**config.mk**
```make
export PLATFORM = asap7
export DESIGN_NAME = encoder_channel
export DESIGN_NICKNAME = d
export VERILOG_FILES = /design/src/rtl/encoder_channel.sv
export SDC_FILE = /design/constraint.sdc
export NUM_CORES = 1
export LEC_CHECK = 0
export BUFFER_PORTS_ARGS = -buffer_cell BUFx2_ASAP7_75t_R
export CELL_PAD_IN_SITES_DETAIL_PLACEMENT = 1
export CELL_PAD_IN_SITES_GLOBAL_PLACEMENT = 2
export CORE_UTILIZATION = 40
export CORNER = TC
export DETAILED_ROUTE_END_ITERATION = 7
export GPL_TIMING_DRIVEN = 0
export PLACE_DENSITY_LB_ADDON = 0.1
export SYNTH_ARGS = -nofsm -noshare
export SYNTH_HDL_FRONTEND = slang
export SYNTH_SLANG_ARGS = --single-unit
```
**constraint.sdc**
```tcl
# times in ps, capacitances in fF
create_clock -name clk -period 330 [get_ports clk]
set_input_delay 33 -clock clk [delete_from_list [all_inputs] [get_ports clk]]
set_output_delay 33 -clock clk [all_outputs]
set_load 2 [all_outputs]
```
**src/rtl/encoder_channel.sv**
```systemverilog
// Quadrature encoder input stage: synchronises and debounces the A/B pins,
// then turns each debounced rising edge of A into a saturating level step.
module encoder_channel #(
  parameter int WIDTH  = 8,
  parameter int DB_LEN = 4,
  parameter int STEP   = 1,
  parameter int INIT   = 0
) (
  input  logic             clk,
  input  logic             rst_n,
  input  logic             sample_en,
  input  logic             enc_a,
  input  logic             enc_b,
  output logic [WIDTH-1:0] level,
  output logic             changed
);

  localparam logic [WIDTH:0]   MAX_W  = {1'b0, {WIDTH{1'b1}}};
  localparam logic [WIDTH:0]   STEP_W = (WIDTH + 1)'(STEP);
  localparam logic [WIDTH-1:0] INIT_W = WIDTH'(INIT);

  logic              a_meta, a_s, b_meta, b_s;
  logic [DB_LEN-1:0] a_hist, b_hist, a_hist_nx, b_hist_nx;
  logic              a_db, b_db, a_db_nx, b_db_nx, a_db_d;
  logic              detent;
  logic [WIDTH:0]    sum, diff;
  logic [WIDTH-1:0]  level_nx;

  always_comb begin
    // NOTE: every variable gets a default first so no path leaves it unassigned
    // (an unassigned path in a combinational block infers a latch).
    a_hist_nx = a_hist;
    b_hist_nx = b_hist;
    a_db_nx   = a_db;
    b_db_nx   = b_db;
    level_nx  = level;

    if (sample_en) begin
      a_hist_nx = {a_hist[DB_LEN-2:0], a_s};
      b_hist_nx = {b_hist[DB_LEN-2:0], b_s};
    end

    // The debounced value follows the history only once it is unanimous.
    if (&a_hist_nx)       a_db_nx = 1'b1;
    else if (~|a_hist_nx) a_db_nx = 1'b0;
    if (&b_hist_nx)       b_db_nx = 1'b1;
    else if (~|b_hist_nx) b_db_nx = 1'b0;

    detent = a_db & ~a_db_d;
    sum    = {1'b0, level} + STEP_W;
    diff   = {1'b0, level} - STEP_W;

    // The extra top bit catches overflow on the way up and borrow on the way down.
    if (detent) begin
      if (b_db) level_nx = diff[WIDTH] ? '0 : diff[WIDTH-1:0];
      else      level_nx = (sum > MAX_W) ? '1 : sum[WIDTH-1:0];
    end
  end

  always_ff @(posedge clk or negedge rst_n) begin
    if (!rst_n) begin
      a_meta  <= 1'b0;
      a_s     <= 1'b0;
      b_meta  <= 1'b0;
      b_s     <= 1'b0;
      a_hist  <= '0;
      b_hist  <= '0;
      a_db    <= 1'b0;
      b_db    <= 1'b0;
      a_db_d  <= 1'b0;
      level   <= INIT_W;
      changed <= 1'b0;
    end else begin
      // NOTE: non-blocking assignments so every register samples pre-edge values,
      // which is what makes the two synchroniser flops a real two-stage chain.
      a_meta  <= enc_a;
      a_s     <= a_meta;
      b_meta  <= enc_b;
      b_s     <= b_meta;
      a_hist  <= a_hist_nx;
      b_hist  <= b_hist_nx;
      a_db    <= a_db_nx;
      b_db    <= b_db_nx;
      a_db_d  <= a_db;
      level   <= level_nx;
      changed <= (level_nx != level);
    end
  end

endmodule

```
==> results, run 1 <==
- After clock tree synthesis, the clock-pin slew on the worst setup and hold paths is 41 ps.
- Summed over all cells, the static leakage comes to 0.0146 µW.
- The via count of the first global-routing pass is ~1300.
- The ratio of cells with drive above 1 in the final layout is between 30% and 40%.
- A synthesized cell averages 0.147 µm².
- STA classifies the critical path startpoint as a register.
- After floorplanning, the core was sized to cover 46.3 µm².
- From bottom edge to top edge, the die measures 8.90 µm.
- The tree is rooted in a BUFx2_ASAP7_75t_R.
- Dividing the detail-routed wire length by the instance count gives 1.44 µm.
- The number of setup buffers added after CTS is 0.
- The worst setup path category is register to register.
- Setup slack closes at between 60 and 70 ps.
- The count of routing violations after the opening detailed-route iteration is 19.
- The boundary pin count is 14.
- STA puts the critical path data arrival time at 302 ps.
- After detailed routing, the number of remaining DRC violations is 0.
- Setup violations remaining at the end of the flow were counted as 0.
- In the final layout, the registers with the most flip-flops are level: 8 flops, a_hist: 4 flops, b_hist: 4 flops.
- For this run, the leading register cell type out of synthesis is DFFASRHQNx1_ASAP7_75t_R.
- The worst path uses 81.2% of the clock period.
- Max-cap violations in this run came to 0.
- For this design the total switching power over the nets is 120 µW.
- The normalized max-slew margin is 66.5%.
- The count of filler cells inserted in the layout is 321.
- From synthesis to final layout, the design area changed by 21.5%.
- The internal cell power is 194 µW.
- CTS built an H-tree with a depth of 1.
- In this run the cell area of the synthesized design comes to 19.0 µm².
- The final weighted congestion of routability-driven global placement is 0.509.
- Summed over all layers, the routed wires come to 322 µm.
- The number of flip-flops in the largest register is 8.
- In this run the worst path has a maximum fanout of 10.
- The number of buffers on the longest clock path is 2.
- The count of cells resized by post-cts repair is 0.
- The number of buffers created by CTS is 3.
- The maximum VDD drop is 2660 µV.
- TritonCTS built the clock tree.
- The fraction of the core area covered by cells at the end of the flow is about half.
- The pin count of the biggest net entering global routing is 25.
- The worst-case setup slack after placement is ~70 ps.
- The share of flip-flops with an asynchronous set or reset is between 90% and 100%.
- The total negative setup slack is 0 ps.
- For this run, the number of Yosys warnings is 1.
- Data on the critical path is required at its endpoint by 364 ps.
- The total power per unit cell area is 13600 nW/µm².
- After the flow finishes, the layout carries non-filler instances totaling 223.
- Global routing used 5.45% of the available tracks across all layers.
- The first global-routing pass estimated between 500 and 600 µm of wire.
- Across the routed clock network, the largest skew measured is 5.39 ps.
- The residual antenna-violating net count after detailed routing is 0.
- The final HPWL from detailed placement is between 200 and 250 µm.
- The cell count after placement is 214.
- Of the total power, registers draw between 30% and 40%.
- The total die area is 79.1 µm².
- The length of routed M4 wiring is 16 µm.
- The synthesized netlist contains 31 unique library cells.
- In this run, the clock network consumes 14.6% of the power.
- The sequential share of the synthesized area is 47.8%.
- The count of pins over their slew limit is 0.
- Counting every sink on the clock net gives 24.
- Per report_power, the combinational group accounts for 48.4% of the total.
- The wire length the detailed router placed on M2 is 128 µm.
- In the detailed route, the total length drawn on M3 is 166 µm.
- The site row count is 25.
- 0 antenna diodes ended up in the layout.
- The worst-margin pin slew is approximately 110 ps.
- The worst-skew pair later-pin latency is 50 ps.
- The synthesized design contains 24 register bits.
- Using the TritonRoute via totals, the vias-per-cell ratio works out to roughly 5.6.
- Static timing analysis puts the maximum clock frequency at 3730 MHz.
- The hold violation total from the final report is 0.
- More flip-flops sit in one register than any other, and that register is level.
- Net switching is 38.1% of the power.
- The time the final worst path needs with I/O delays and setup is 268 ps.
- Before antenna repair, the detailed router went through 2 iterations.
- The initial core utilization is around two fifths.
- Measured along the x axis, the die boundary spans just under 9 µm.
- Across all layers, the routed design uses 1240 vias.
- In this run the tool buffered the top-level ports with 12 buffer cells.
- Setup repair after global routing left no endpoint under its margin.
- The run finished with clean final reports.
- The number of cells produced by synthesis is 129.
- STA classifies the critical path endpoint as a register.
- The sum of overflow across all layers after global routing is 0.
- The tightest min-delay check is of the input pin to async pin type.
- At the end of the flow, the number of nets in the layout was 179.
==> metrics by stage <==
step | hold WS, ps | power [µW] | area, µm²
2_1_floorplan | 11.8 | 244 | 20.0
3_3_place_gp | 38.7 | 270 | 22.4
3_5_place_dp | 38.5 | 271 | 22.4
4_1_cts | 7.10 | 317 | 23.1
5_1_grt | 5.97 | 326 | 23.1
6_report | 4.93 | 314 | 23.1
==> critical path, stage by stage, from the launching register on <==
cell and delay (ps):
DFFASRHQNx1_ASAP7_75t_R 69, BUFx6f_ASAP7_75t_R 26, OR5x2_ASAP7_75t_R 71, NOR3x2_ASAP7_75t_R 26, AO21x2_ASAP7_75t_R 34, OA22x2_ASAP7_75t_R 25
==> path summary, 6_finish.rpt <==
kind	startpoint	endpoint	slack [ps]	cells past startpoint
worst max-delay path	level[0]	level[4]	62	5
worst min-delay path	rst_n	level[7]	5	2
worst max register to register	level[0]	level[4]	62	5
worst min register to register	a_meta	a_s	42	1
max in group asynchronous	rst_n	a_s	295	2
min in group clk	enc_b	b_meta	9	3
==> area by class of cell <==
class / count / area (µm²) / share of cell area (%)
buffer: 8 / 0.758 / 3.28
tie: 24 / 1.05 / 4.54
sequential: 24 / 9.10 / 39.3
inverter: 21 / 0.933 / 4.04
tap: 50 / 1.46 / 6.31
timing repair buffer: 17 / 1.24 / 5.36
clock buffer: 4 / 0.394 / 1.70
multi-input combinational: 75 / 8.19 / 35.4
==> synth_stat cells (3+ instances only) <==
library cell             instances  area, µm²
OA21x2_ASAP7_75t_R              10       1.02
OA22x2_ASAP7_75t_R               6      0.875
NAND2x1_ASAP7_75t_R             15       1.31
AND4x1_ASAP7_75t_R               3      0.306
DFFASRHQNx1_ASAP7_75t_R         24       9.10
INVx1_ASAP7_75t_R               20      0.875
AND3x1_ASAP7_75t_R               5      0.437
BUFx2_ASAP7_75t_R                4      0.292
AO21x1_ASAP7_75t_R               7      0.612
OR3x1_ASAP7_75t_R                4      0.350
AOI21x1_ASAP7_75t_R              4      0.467
==> routing by layer <==
metal  GRT usage (%)  share of wire, %  vias up
M2              11.1                40      693
M4              1.32               5.0       12
M3              12.0                52       36
M6                 0                 0        0
M1                 -                 -      499
M7                 0                 0        -
M5              1.99               3.4        0
==> cell usage in the layout, fill, tap and decap left out, types with 2 or more instances in the layout <==
master / synthesis / layout
TIEHIx1_ASAP7_75t_R: 1 / 24
BUFx2_ASAP7_75t_R: 4 / 24
BUFx3_ASAP7_75t_R: 2 / 2
AO32x1_ASAP7_75t_R: 2 / 2
NAND2x1_ASAP7_75t_R: 15 / 15
AO21x2_ASAP7_75t_R: 2 / 2
AND4x1_ASAP7_75t_R: 3 / 3
OA21x2_ASAP7_75t_R: 10 / 10
AND3x1_ASAP7_75t_R: 5 / 5
DFFASRHQNx1_ASAP7_75t_R: 24 / 24
OA22x2_ASAP7_75t_R: 6 / 6
AO21x1_ASAP7_75t_R: 7 / 7
BUFx6f_ASAP7_75t_R: 2 / 2
INVx1_ASAP7_75t_R: 20 / 20
NOR2x1_ASAP7_75t_R: 2 / 2
OR3x1_ASAP7_75t_R: 4 / 4
AOI21x1_ASAP7_75t_R: 4 / 4
OA211x2_ASAP7_75t_R: 2 / 2
XNOR2x2_ASAP7_75t_R: 2 / 2
==> power groups by stage <==
stage	Clock (µW)	Sequential, µW	Combinational [µW]
after floorplan	0	117	128
after global placement	0	119	151
after global routing	48.8	118	159
final	45.8	116	152
after CTS	47.2	117	153
after detailed placement	0	119	151
==> logic make-up after synthesis <==
family	after synthesis	synth area share, %
compound gates	38	23.1
simple gates	34	17.4
flops	24	47.8
xor+xnor	3	2.53
buf+inv	29	8.89
other cells	1	0.230
==> repair_timing <==
item,in CTS,in global routing
hold buffers,5,0
endpoints found under the setup margin,0,0
hold endpoints to repair,26,0
Power figures use the tool's default switching activity.
==> run 2, diff against run 1 <==
==> constraint.sdc (replaced) <==
# times in ps, capacitances in fF
create_clock -name clk -period 260 [get_ports clk]
set_input_delay 26 -clock clk [delete_from_list [all_inputs] [get_ports clk]]
set_output_delay 26 -clock clk [all_outputs]
set_load 2 [all_outputs]
==> run 2 against run 1 <==
- hold slack worse by 2.8 ps
- clock skew increased by 0.065 ps
- sequential cell count is the same
- setup slack lost 60 ps
- critical path depth rose by 1
- fmax increased by 4.1%
- clock-buffer cell count stayed put
- die area is the same
- critical path type unchanged
==> results, run 2 (synthesis gave the netlist of run 1 again) <==
- The number of cells on the worst hold path is 3.
- The critical path in this run is classified as register to register.
- The count of pins over their slew limit is 0.
- In the final layout, the registers with the most flip-flops are level: 8 flops, a_hist: 4 flops, b_hist: 4 flops.
- Global routing consumed, over all layers together, roughly 5.5% of the routing resources.
- For this design the static power due to leakage is roughly 0.017 µW.
- The worst register-to-register path has a setup slack of 3 ps.
- The sum of overflow across all layers after global routing is 0.
- The length in cells of the worst reg-to-reg path is 6.
- Setup repair after global routing could not meet its margin everywhere.
- The via count of the first global-routing pass is approximately 1300.
- The maximum fanout count along the critical path is 7.
- The max-capacitance violation count is 0.
- The initial core utilization is around two fifths.
- Data on the critical path is required at its endpoint by 309 ps.
- The clock passes through at most 2 buffers.
- In this run the remaining antenna-violating nets after routing total 0.
- The final HPWL from detailed placement is 245 µm.
- The leading cell type in the layout, fill and taps excluded is BUFx2_ASAP7_75t_R.
- The cell sitting at the root of the clock tree is a BUFx2_ASAP7_75t_R.
- Across the routed clock network, the largest skew measured is 5.46 ps.
- At the end of routability-driven placement, the weighted congestion stood at 0.509.
- In this run, the number of DRC markers left after iteration 0 of detailed routing was 37.
- Counting I/O delays and the setup requirement, the final critical path takes 257 ps.
- The pin count of the biggest net entering global routing is 25.
- The tightest min-delay check is of the input pin to register type.
- The register ranked first by flip-flop count is level.
- The fraction of the cycle the final worst path needs is 99.0%.
- The detailed-route wire length is 334 µm.
- Setup violations remaining at the end of the flow were counted as 0.
- The core region is 46.3 µm².
- The global-route wire length before repair is 545 µm.
- Across all setup checks in the final design, the least slack found is 2.62 ps.
- The number of buffers created by CTS is 3.
- The die is 8.90 µm tall.
- The detailed-route via count is 1291.
- Counting every sink on the clock net gives 24.
- The total die area is 79.1 µm².
- The worst-case setup slack after placement is 1.77 ps.
- The arrival time of data at the critical path endpoint is 306 ps.
- For this run, the share of the core covered by cells in the final layout is 52.5%.
- The clock slew seen by the registers of the worst setup and hold paths is 42 ps.
- The CTS tree is built.
- The net total in the final layout is about 190.
- The floorplan has 25 rows.
- Of the cells placed in the final design, the portion with a size suffix greater than 1 is between 30% and 40%.
- Power spread over the standard cell area amounts to 17600 nW/µm².
- In this run, placement finished with an instance count of 214.
- The normalized max-slew margin is 66.6%.
- STA classifies the critical path endpoint as a register.
- The total negative setup slack is 0 ps.
- The worst-margin pin slew is 107 ps.
- The library cells used most frequently in the layout, excluding fill and tap cells, are 26 x BUFx2_ASAP7_75t_R, 24 x DFFASRHQNx1_ASAP7_75t_R, 24 x TIEHIx1_ASAP7_75t_R, 20 x INVx1_ASAP7_75t_R, 14 x NAND2x1_ASAP7_75t_R.
- The boundary pin count is 14.
- VDD sags by at most ~3500 µV.
- The hold violation total from the final report is 0.
- In this run the number of H-tree levels came out at 1.
- The repair_antennas step left the layout with diodes totalling 0.
- The kind of start point of the critical path is a register.
- Hold timing on the final database bottoms out at a slack of between 2 and 2.5 ps.
- The die extent in x is about 8.9 µm.
- Static timing analysis puts the maximum clock frequency at 3890 MHz.
- In the routed layout, each cell is associated on average with a via count of between 5 and 6.
- The worst-skew pair later-pin latency is 50 ps.
- The filler-free cell count of the finished design is around 240.
- The average wire per standard cell is 1.42 µm.
- The flow ran to the end, and the final reports show no timing, DRC or antenna violations.
- After detailed routing, the number of remaining DRC violations is 0.
- For this run, the detailed router's first-pass iteration total came to 2.
- The register with the most flip-flops in the layout has 8 of them.
- The count of buffers added on input and output ports is 12.
- The area added between synthesis and finish is 27.8%.
==> run 2: path summary, 6_finish.rpt <==
kind / startpoint / end
max: level[1] / level[5]
min: enc_a / a_meta
max reg2reg: level[1] / level[5]
min reg2reg: a_meta / a_s
max in group asynchronous: rst_n / a_s
min in group asynchronous: rst_n / level[7]
==> run 2: area by class of cell <==
type / instances / area (µm²)
fill: 328 / 22.0
sequential: 24 / 9.10
multi-input combinational: 75 / 8.25
timing repair buffer: 29 / 2.38
tap: 50 / 1.46
tie: 24 / 1.05
inverter: 21 / 0.933
buffer: 8 / 0.758
clock buffer: 4 / 0.394
==> run 2: what timing repair did <==
item / CTS / global route
hold buffers: 5 / 2
hold endpoints to repair: 26 / 8
pin swaps: 2 / 2
setup buffers: 1 / 9
gates resized for setup: 0 / 1
setup endpoints to repair: 5 / 2
gates cloned: 0 / 0
==> run 2: stage by stage <==
step | power [µW] | cell area, µm²
5_1_grt | 444 | 24.3
3_3_place_gp | 343 | 22.4
2_1_floorplan | 310 | 20.0
6_report | 428 | 24.3
3_5_place_dp | 344 | 22.4
4_1_cts | 405 | 23.3
==> run 2: power breakdown <==
part	internal (µW)	switching (µW)	total (µW)
sequential	122	24.8	147
combinational	122	101	223
clock	24.9	33.4	58.2
==> run 2: metal layers <==
metal	vias up	wire length, µm	global-route usage [%]
M5	0	10	1.99
M3	42	173	11.9
M1	523	-	-
M6	0	0	0
M7	-	0	0
M4	12	18	1.32
M2	714	131	11.2
==> run 2: worst max-delay path, stage by stage, from the launching register on <==
cell and delay (ps):
DFFASRHQNx1_ASAP7_75t_R 68, BUFx6f_ASAP7_75t_R 24, OR5x2_ASAP7_75t_R 66, BUFx6f_ASAP7_75t_R 26
OR3x1_ASAP7_75t_R 29, AND3x1_ASAP7_75t_R 17, OA22x2_ASAP7_75t_R 25
==> run 3, diff against run 2 <==
--- a/config.mk
+++ b/config.mk
@@ -8,10 +8,11 @@
 export BUFFER_PORTS_ARGS = -buffer_cell BUFx2_ASAP7_75t_R
 export CELL_PAD_IN_SITES_DETAIL_PLACEMENT = 1
 export CELL_PAD_IN_SITES_GLOBAL_PLACEMENT = 2
-export CORE_UTILIZATION = 40
+export CORE_UTILIZATION = 36
 export CORNER = TC
 export DETAILED_ROUTE_END_ITERATION = 7
 export GPL_TIMING_DRIVEN = 0
+export MAX_ROUTING_LAYER = M5
 export PLACE_DENSITY_LB_ADDON = 0.1
 export SYNTH_ARGS = -nofsm -noshare
 export SYNTH_HDL_FRONTEND = slang
==> constraint.sdc (replaced) <==
# times in ps, capacitances in fF
create_clock -name clk -period 220 [get_ports clk]
set_input_delay 22 -clock clk [delete_from_list [all_inputs] [get_ports clk]]
set_output_delay 22 -clock clk [all_outputs]
set_load 2 [all_outputs]
==> run 3 against run 2 <==
- die area is 8.6% higher
- global-route usage is 1.5 points higher
- combinational power is 34% higher
- the run now ends with negative setup slack unresolved
- sequential power is 13% higher
- register-to-register slack worse by 34 ps
- critical path depth stayed put
- largest cell class unchanged
- setup slack worse by 34 ps
- highest routed layer unchanged
- sequential cell count stayed put
- routed wire length is 6.3% higher
- critical path type unchanged
- final area is 2.8% higher
- sequential share of layout area is 1.0 points lower
==> results, run 3 (synthesis gave the netlist of run 1 again) <==
- The total routing resource utilization after global routing is 6.96%.
- The clock slew seen by the registers of the worst setup and hold paths is 43 ps.
- The signal on the critical path passes through BUFx6f > OR5x2 > BUFx3 > NOR2x1 > OA21x2 > OA22x2.
- Setup repair after global routing could not meet its margin everywhere.
- After the last flow step, the layout net total stands at 196.
- The clock passes through at most 2 buffers.
- The first global-routing pass estimated 599 µm of wire.
- The final weighted congestion of routability-driven global placement is 0.577.
- In this run the clock root is driven by a BUFx2_ASAP7_75t_R.
- The sum of overflow across all layers after global routing is 0.
- In this run the tool buffered the top-level ports with 12 buffer cells.
- The TritonCTS sink count is 24.
- The kind of start point of the critical path is a register.
- The area added between synthesis and finish is 31.4%.
- The worst path uses 114% of the clock period.
- In the routed layout, each cell is associated on average with a via count of 5.61.
- In this run the number of H-tree levels came out at 1.
- The worst-margin pin slew is around 110 ps.
- Final hold analysis gives a worst-case slack of 3.10 ps.
- The DRC violation count after routing is 0.
- The first TritonRoute pass finished after 2 iterations.
- The worst-skew pair later-pin latency is ~50 ps.
- In the layout the commonest cells are 24 x BUFx2_ASAP7_75t_R, 24 x DFFASRHQNx1_ASAP7_75t_R, 24 x TIEHIx1_ASAP7_75t_R, 17 x INVx1_ASAP7_75t_R, 16 x BUFx3_ASAP7_75t_R.
- The largest registers in the layout are level: 8 flops, a_hist: 4 flops, b_hist: 4 flops.
- The number of flip-flops in the largest register is 8.
- The initial core utilization is a little under two fifths.
- In this run the tightest slew margin relative to its limit is about two thirds.
- Across the routed clock network, the largest skew measured is between 5 and 6 ps.
- The final reports fail on negative setup slack.
- TritonCTS built the clock tree.
- In this run the static leakage power is 0.0174 µW.
- From bottom edge to top edge, the die measures 9.27 µm.
- In this run the count of I/O pins placed on the die edge is 14.
- The count of buffering cells on the critical path with inverters included is 2.
- In this run, the number of DRC markers left after iteration 0 of detailed routing was 15.
- STA puts the critical path data required time at 260 ps.
- The worst setup path is captured at a register.
- The maximum fanout count along the critical path is 4.
- Static timing analysis puts the maximum clock frequency at 3990 MHz.
- Entering global routing, the biggest net connects 25 pins.
- STA puts the critical path data arrival time at 290 ps.
- The max-capacitance violation count is 0.
- The hold violation total from the final report was 0.
- Setup violations remaining at the end of the flow were counted as 9.
- The floorplan has 26 rows.
- The first element of the critical path is level[1].
- The final HPWL from detailed placement is 242 µm.
- Summing all flip-flop and latch instances after layout gives between 9 and 10 µm².
- The worst setup path category is register to register.
- The die extent in x is approximately 9 µm.
- The total die area is 85.9 µm².
- The via count of the first global-routing pass was ~1300.
- The delay contributed by the slowest stage of the critical path is 68 ps.
- The time the final worst path needs with I/O delays and setup is 251 ps.
- Among all stages on the critical path, the largest delay is contributed by DFFASRHQNx1_ASAP7_75t_R.
- IR analysis of the VDD net gives a maximum drop of roughly 4400 µV.
- The run finished, with violations left.
- The ratio of cells with drive above 1 in the final layout is approximately two fifths.
- The worst min-delay path class is input pin to register.
- The repair_antennas step left the layout with diodes totalling 0.
- Counting the fill cells in the layout gives around 350.
- Dividing total power by cell area gives a power density of approximately 21000 nW/µm².
- The total area of multi-input combinational cells is ~8.4 µm².
- The launch instance of the worst min-delay path is sample_en.
- In the post-route analysis, the smallest setup slack over all paths is -30.9 ps.
- The startpoint identified for the worst register-to-register timing path is level[1].
- The register ranked first by flip-flop count is level.
- The residual antenna-violating net count after detailed routing is 0.
- TritonCTS created 3 clock buffers.
- The area of the core is approximately 51 µm².
- The average wire per standard cell is 1.47 µm.
- The detailed-route via count is 1358.
- The worst-case setup slack after placement is -36.7 ps.
- Cells fill between 40% and 50% of the core in the end.
- The design draws approximately 520 µW.
- The cell family with the largest share of critical-path delay is simple AND/OR/NAND/NOR gates.
- The count of pins over their slew limit was 0.
- The detailed-route wire length is between 300 and 400 µm.
[run 3: cell count changes in the layout (fill, tap and decap cells not counted), moves of 2 or more]
cell	delta
BUFx2_ASAP7_75t_R	-2
INVx1_ASAP7_75t_R	-3
BUFx3_ASAP7_75t_R	+6
INVx3_ASAP7_75t_R	+4
[run 3: repair_timing]
item / CTS / global route
gates resized for setup: 5 / 7
endpoints found under the setup margin: 10 / 14
pin swaps: 5 / 3
cloned: 0 / 0
setup buffers: 11 / 3
hold buffers: 8 / 0
endpoints found under the hold margin: 26 / 0
[run 3: power breakdown]
part	internal (µW)	switching, µW	total (µW)
sequential	144	21.1	166
clock	16.2	40.9	57.0
combinational	160	139	298
total	320	201	521
[run 3: final cells by class]
| class | count | area share [%] |
|---|---|---|
| buffer | 8 | 3.03 |
| clock buffer | 3 | 0.875 |
| clock inverter | 1 | 0.292 |
| inverter | 21 | 4.08 |
| multi-input combinational | 75 | 33.5 |
| sequential | 24 | 36.4 |
| tap | 52 | 6.06 |
| tie | 24 | 4.20 |
| timing repair buffer | 34 | 11.6 |
[run 3: tightest hold or removal path, stage by stage]
cell and delay (ps):
BUFx2_ASAP7_75t_R 23, NAND2x1_ASAP7_75t_R 12, OA21x2_ASAP7_75t_R 18
[run 3: final timing paths]
check	endpoint	slack (ps)	depth (start not counted)
max	level[5]	-31	6
min	a_hist[0]	3	3
max reg2reg	level[5]	-31	6
min reg2reg	a_s	44	1
max in group asynchronous	level[4]	179	3
min in group asynchronous	changed	7	3
[run 3: layer usage]
metal / GRT usage [%] / vias up / part of all wire (%) / wire length, µm
M1: - / 533 / - / -
M2: 12.1 / 775 / 43 / 152
M3: 10.8 / 39 / 49 / 174
M4: 1.32 / 11 / 4.2 / 15
M5: 1.78 / 0 / 3.1 / 11
M6: - / 0 / 0 / 0
M7: - / - / 0 / 0
[run 3: per-stage QoR]
step	TNS, ps	instance area, µm²	instances
4_1_cts	-211	24.6	239
3_5_place_dp	-238	22.4	216
6_report	-218	25.0	242
2_1_floorplan	-143	20.0	152
5_1_grt	-262	25.0	242
3_3_place_gp	-221	22.4	216
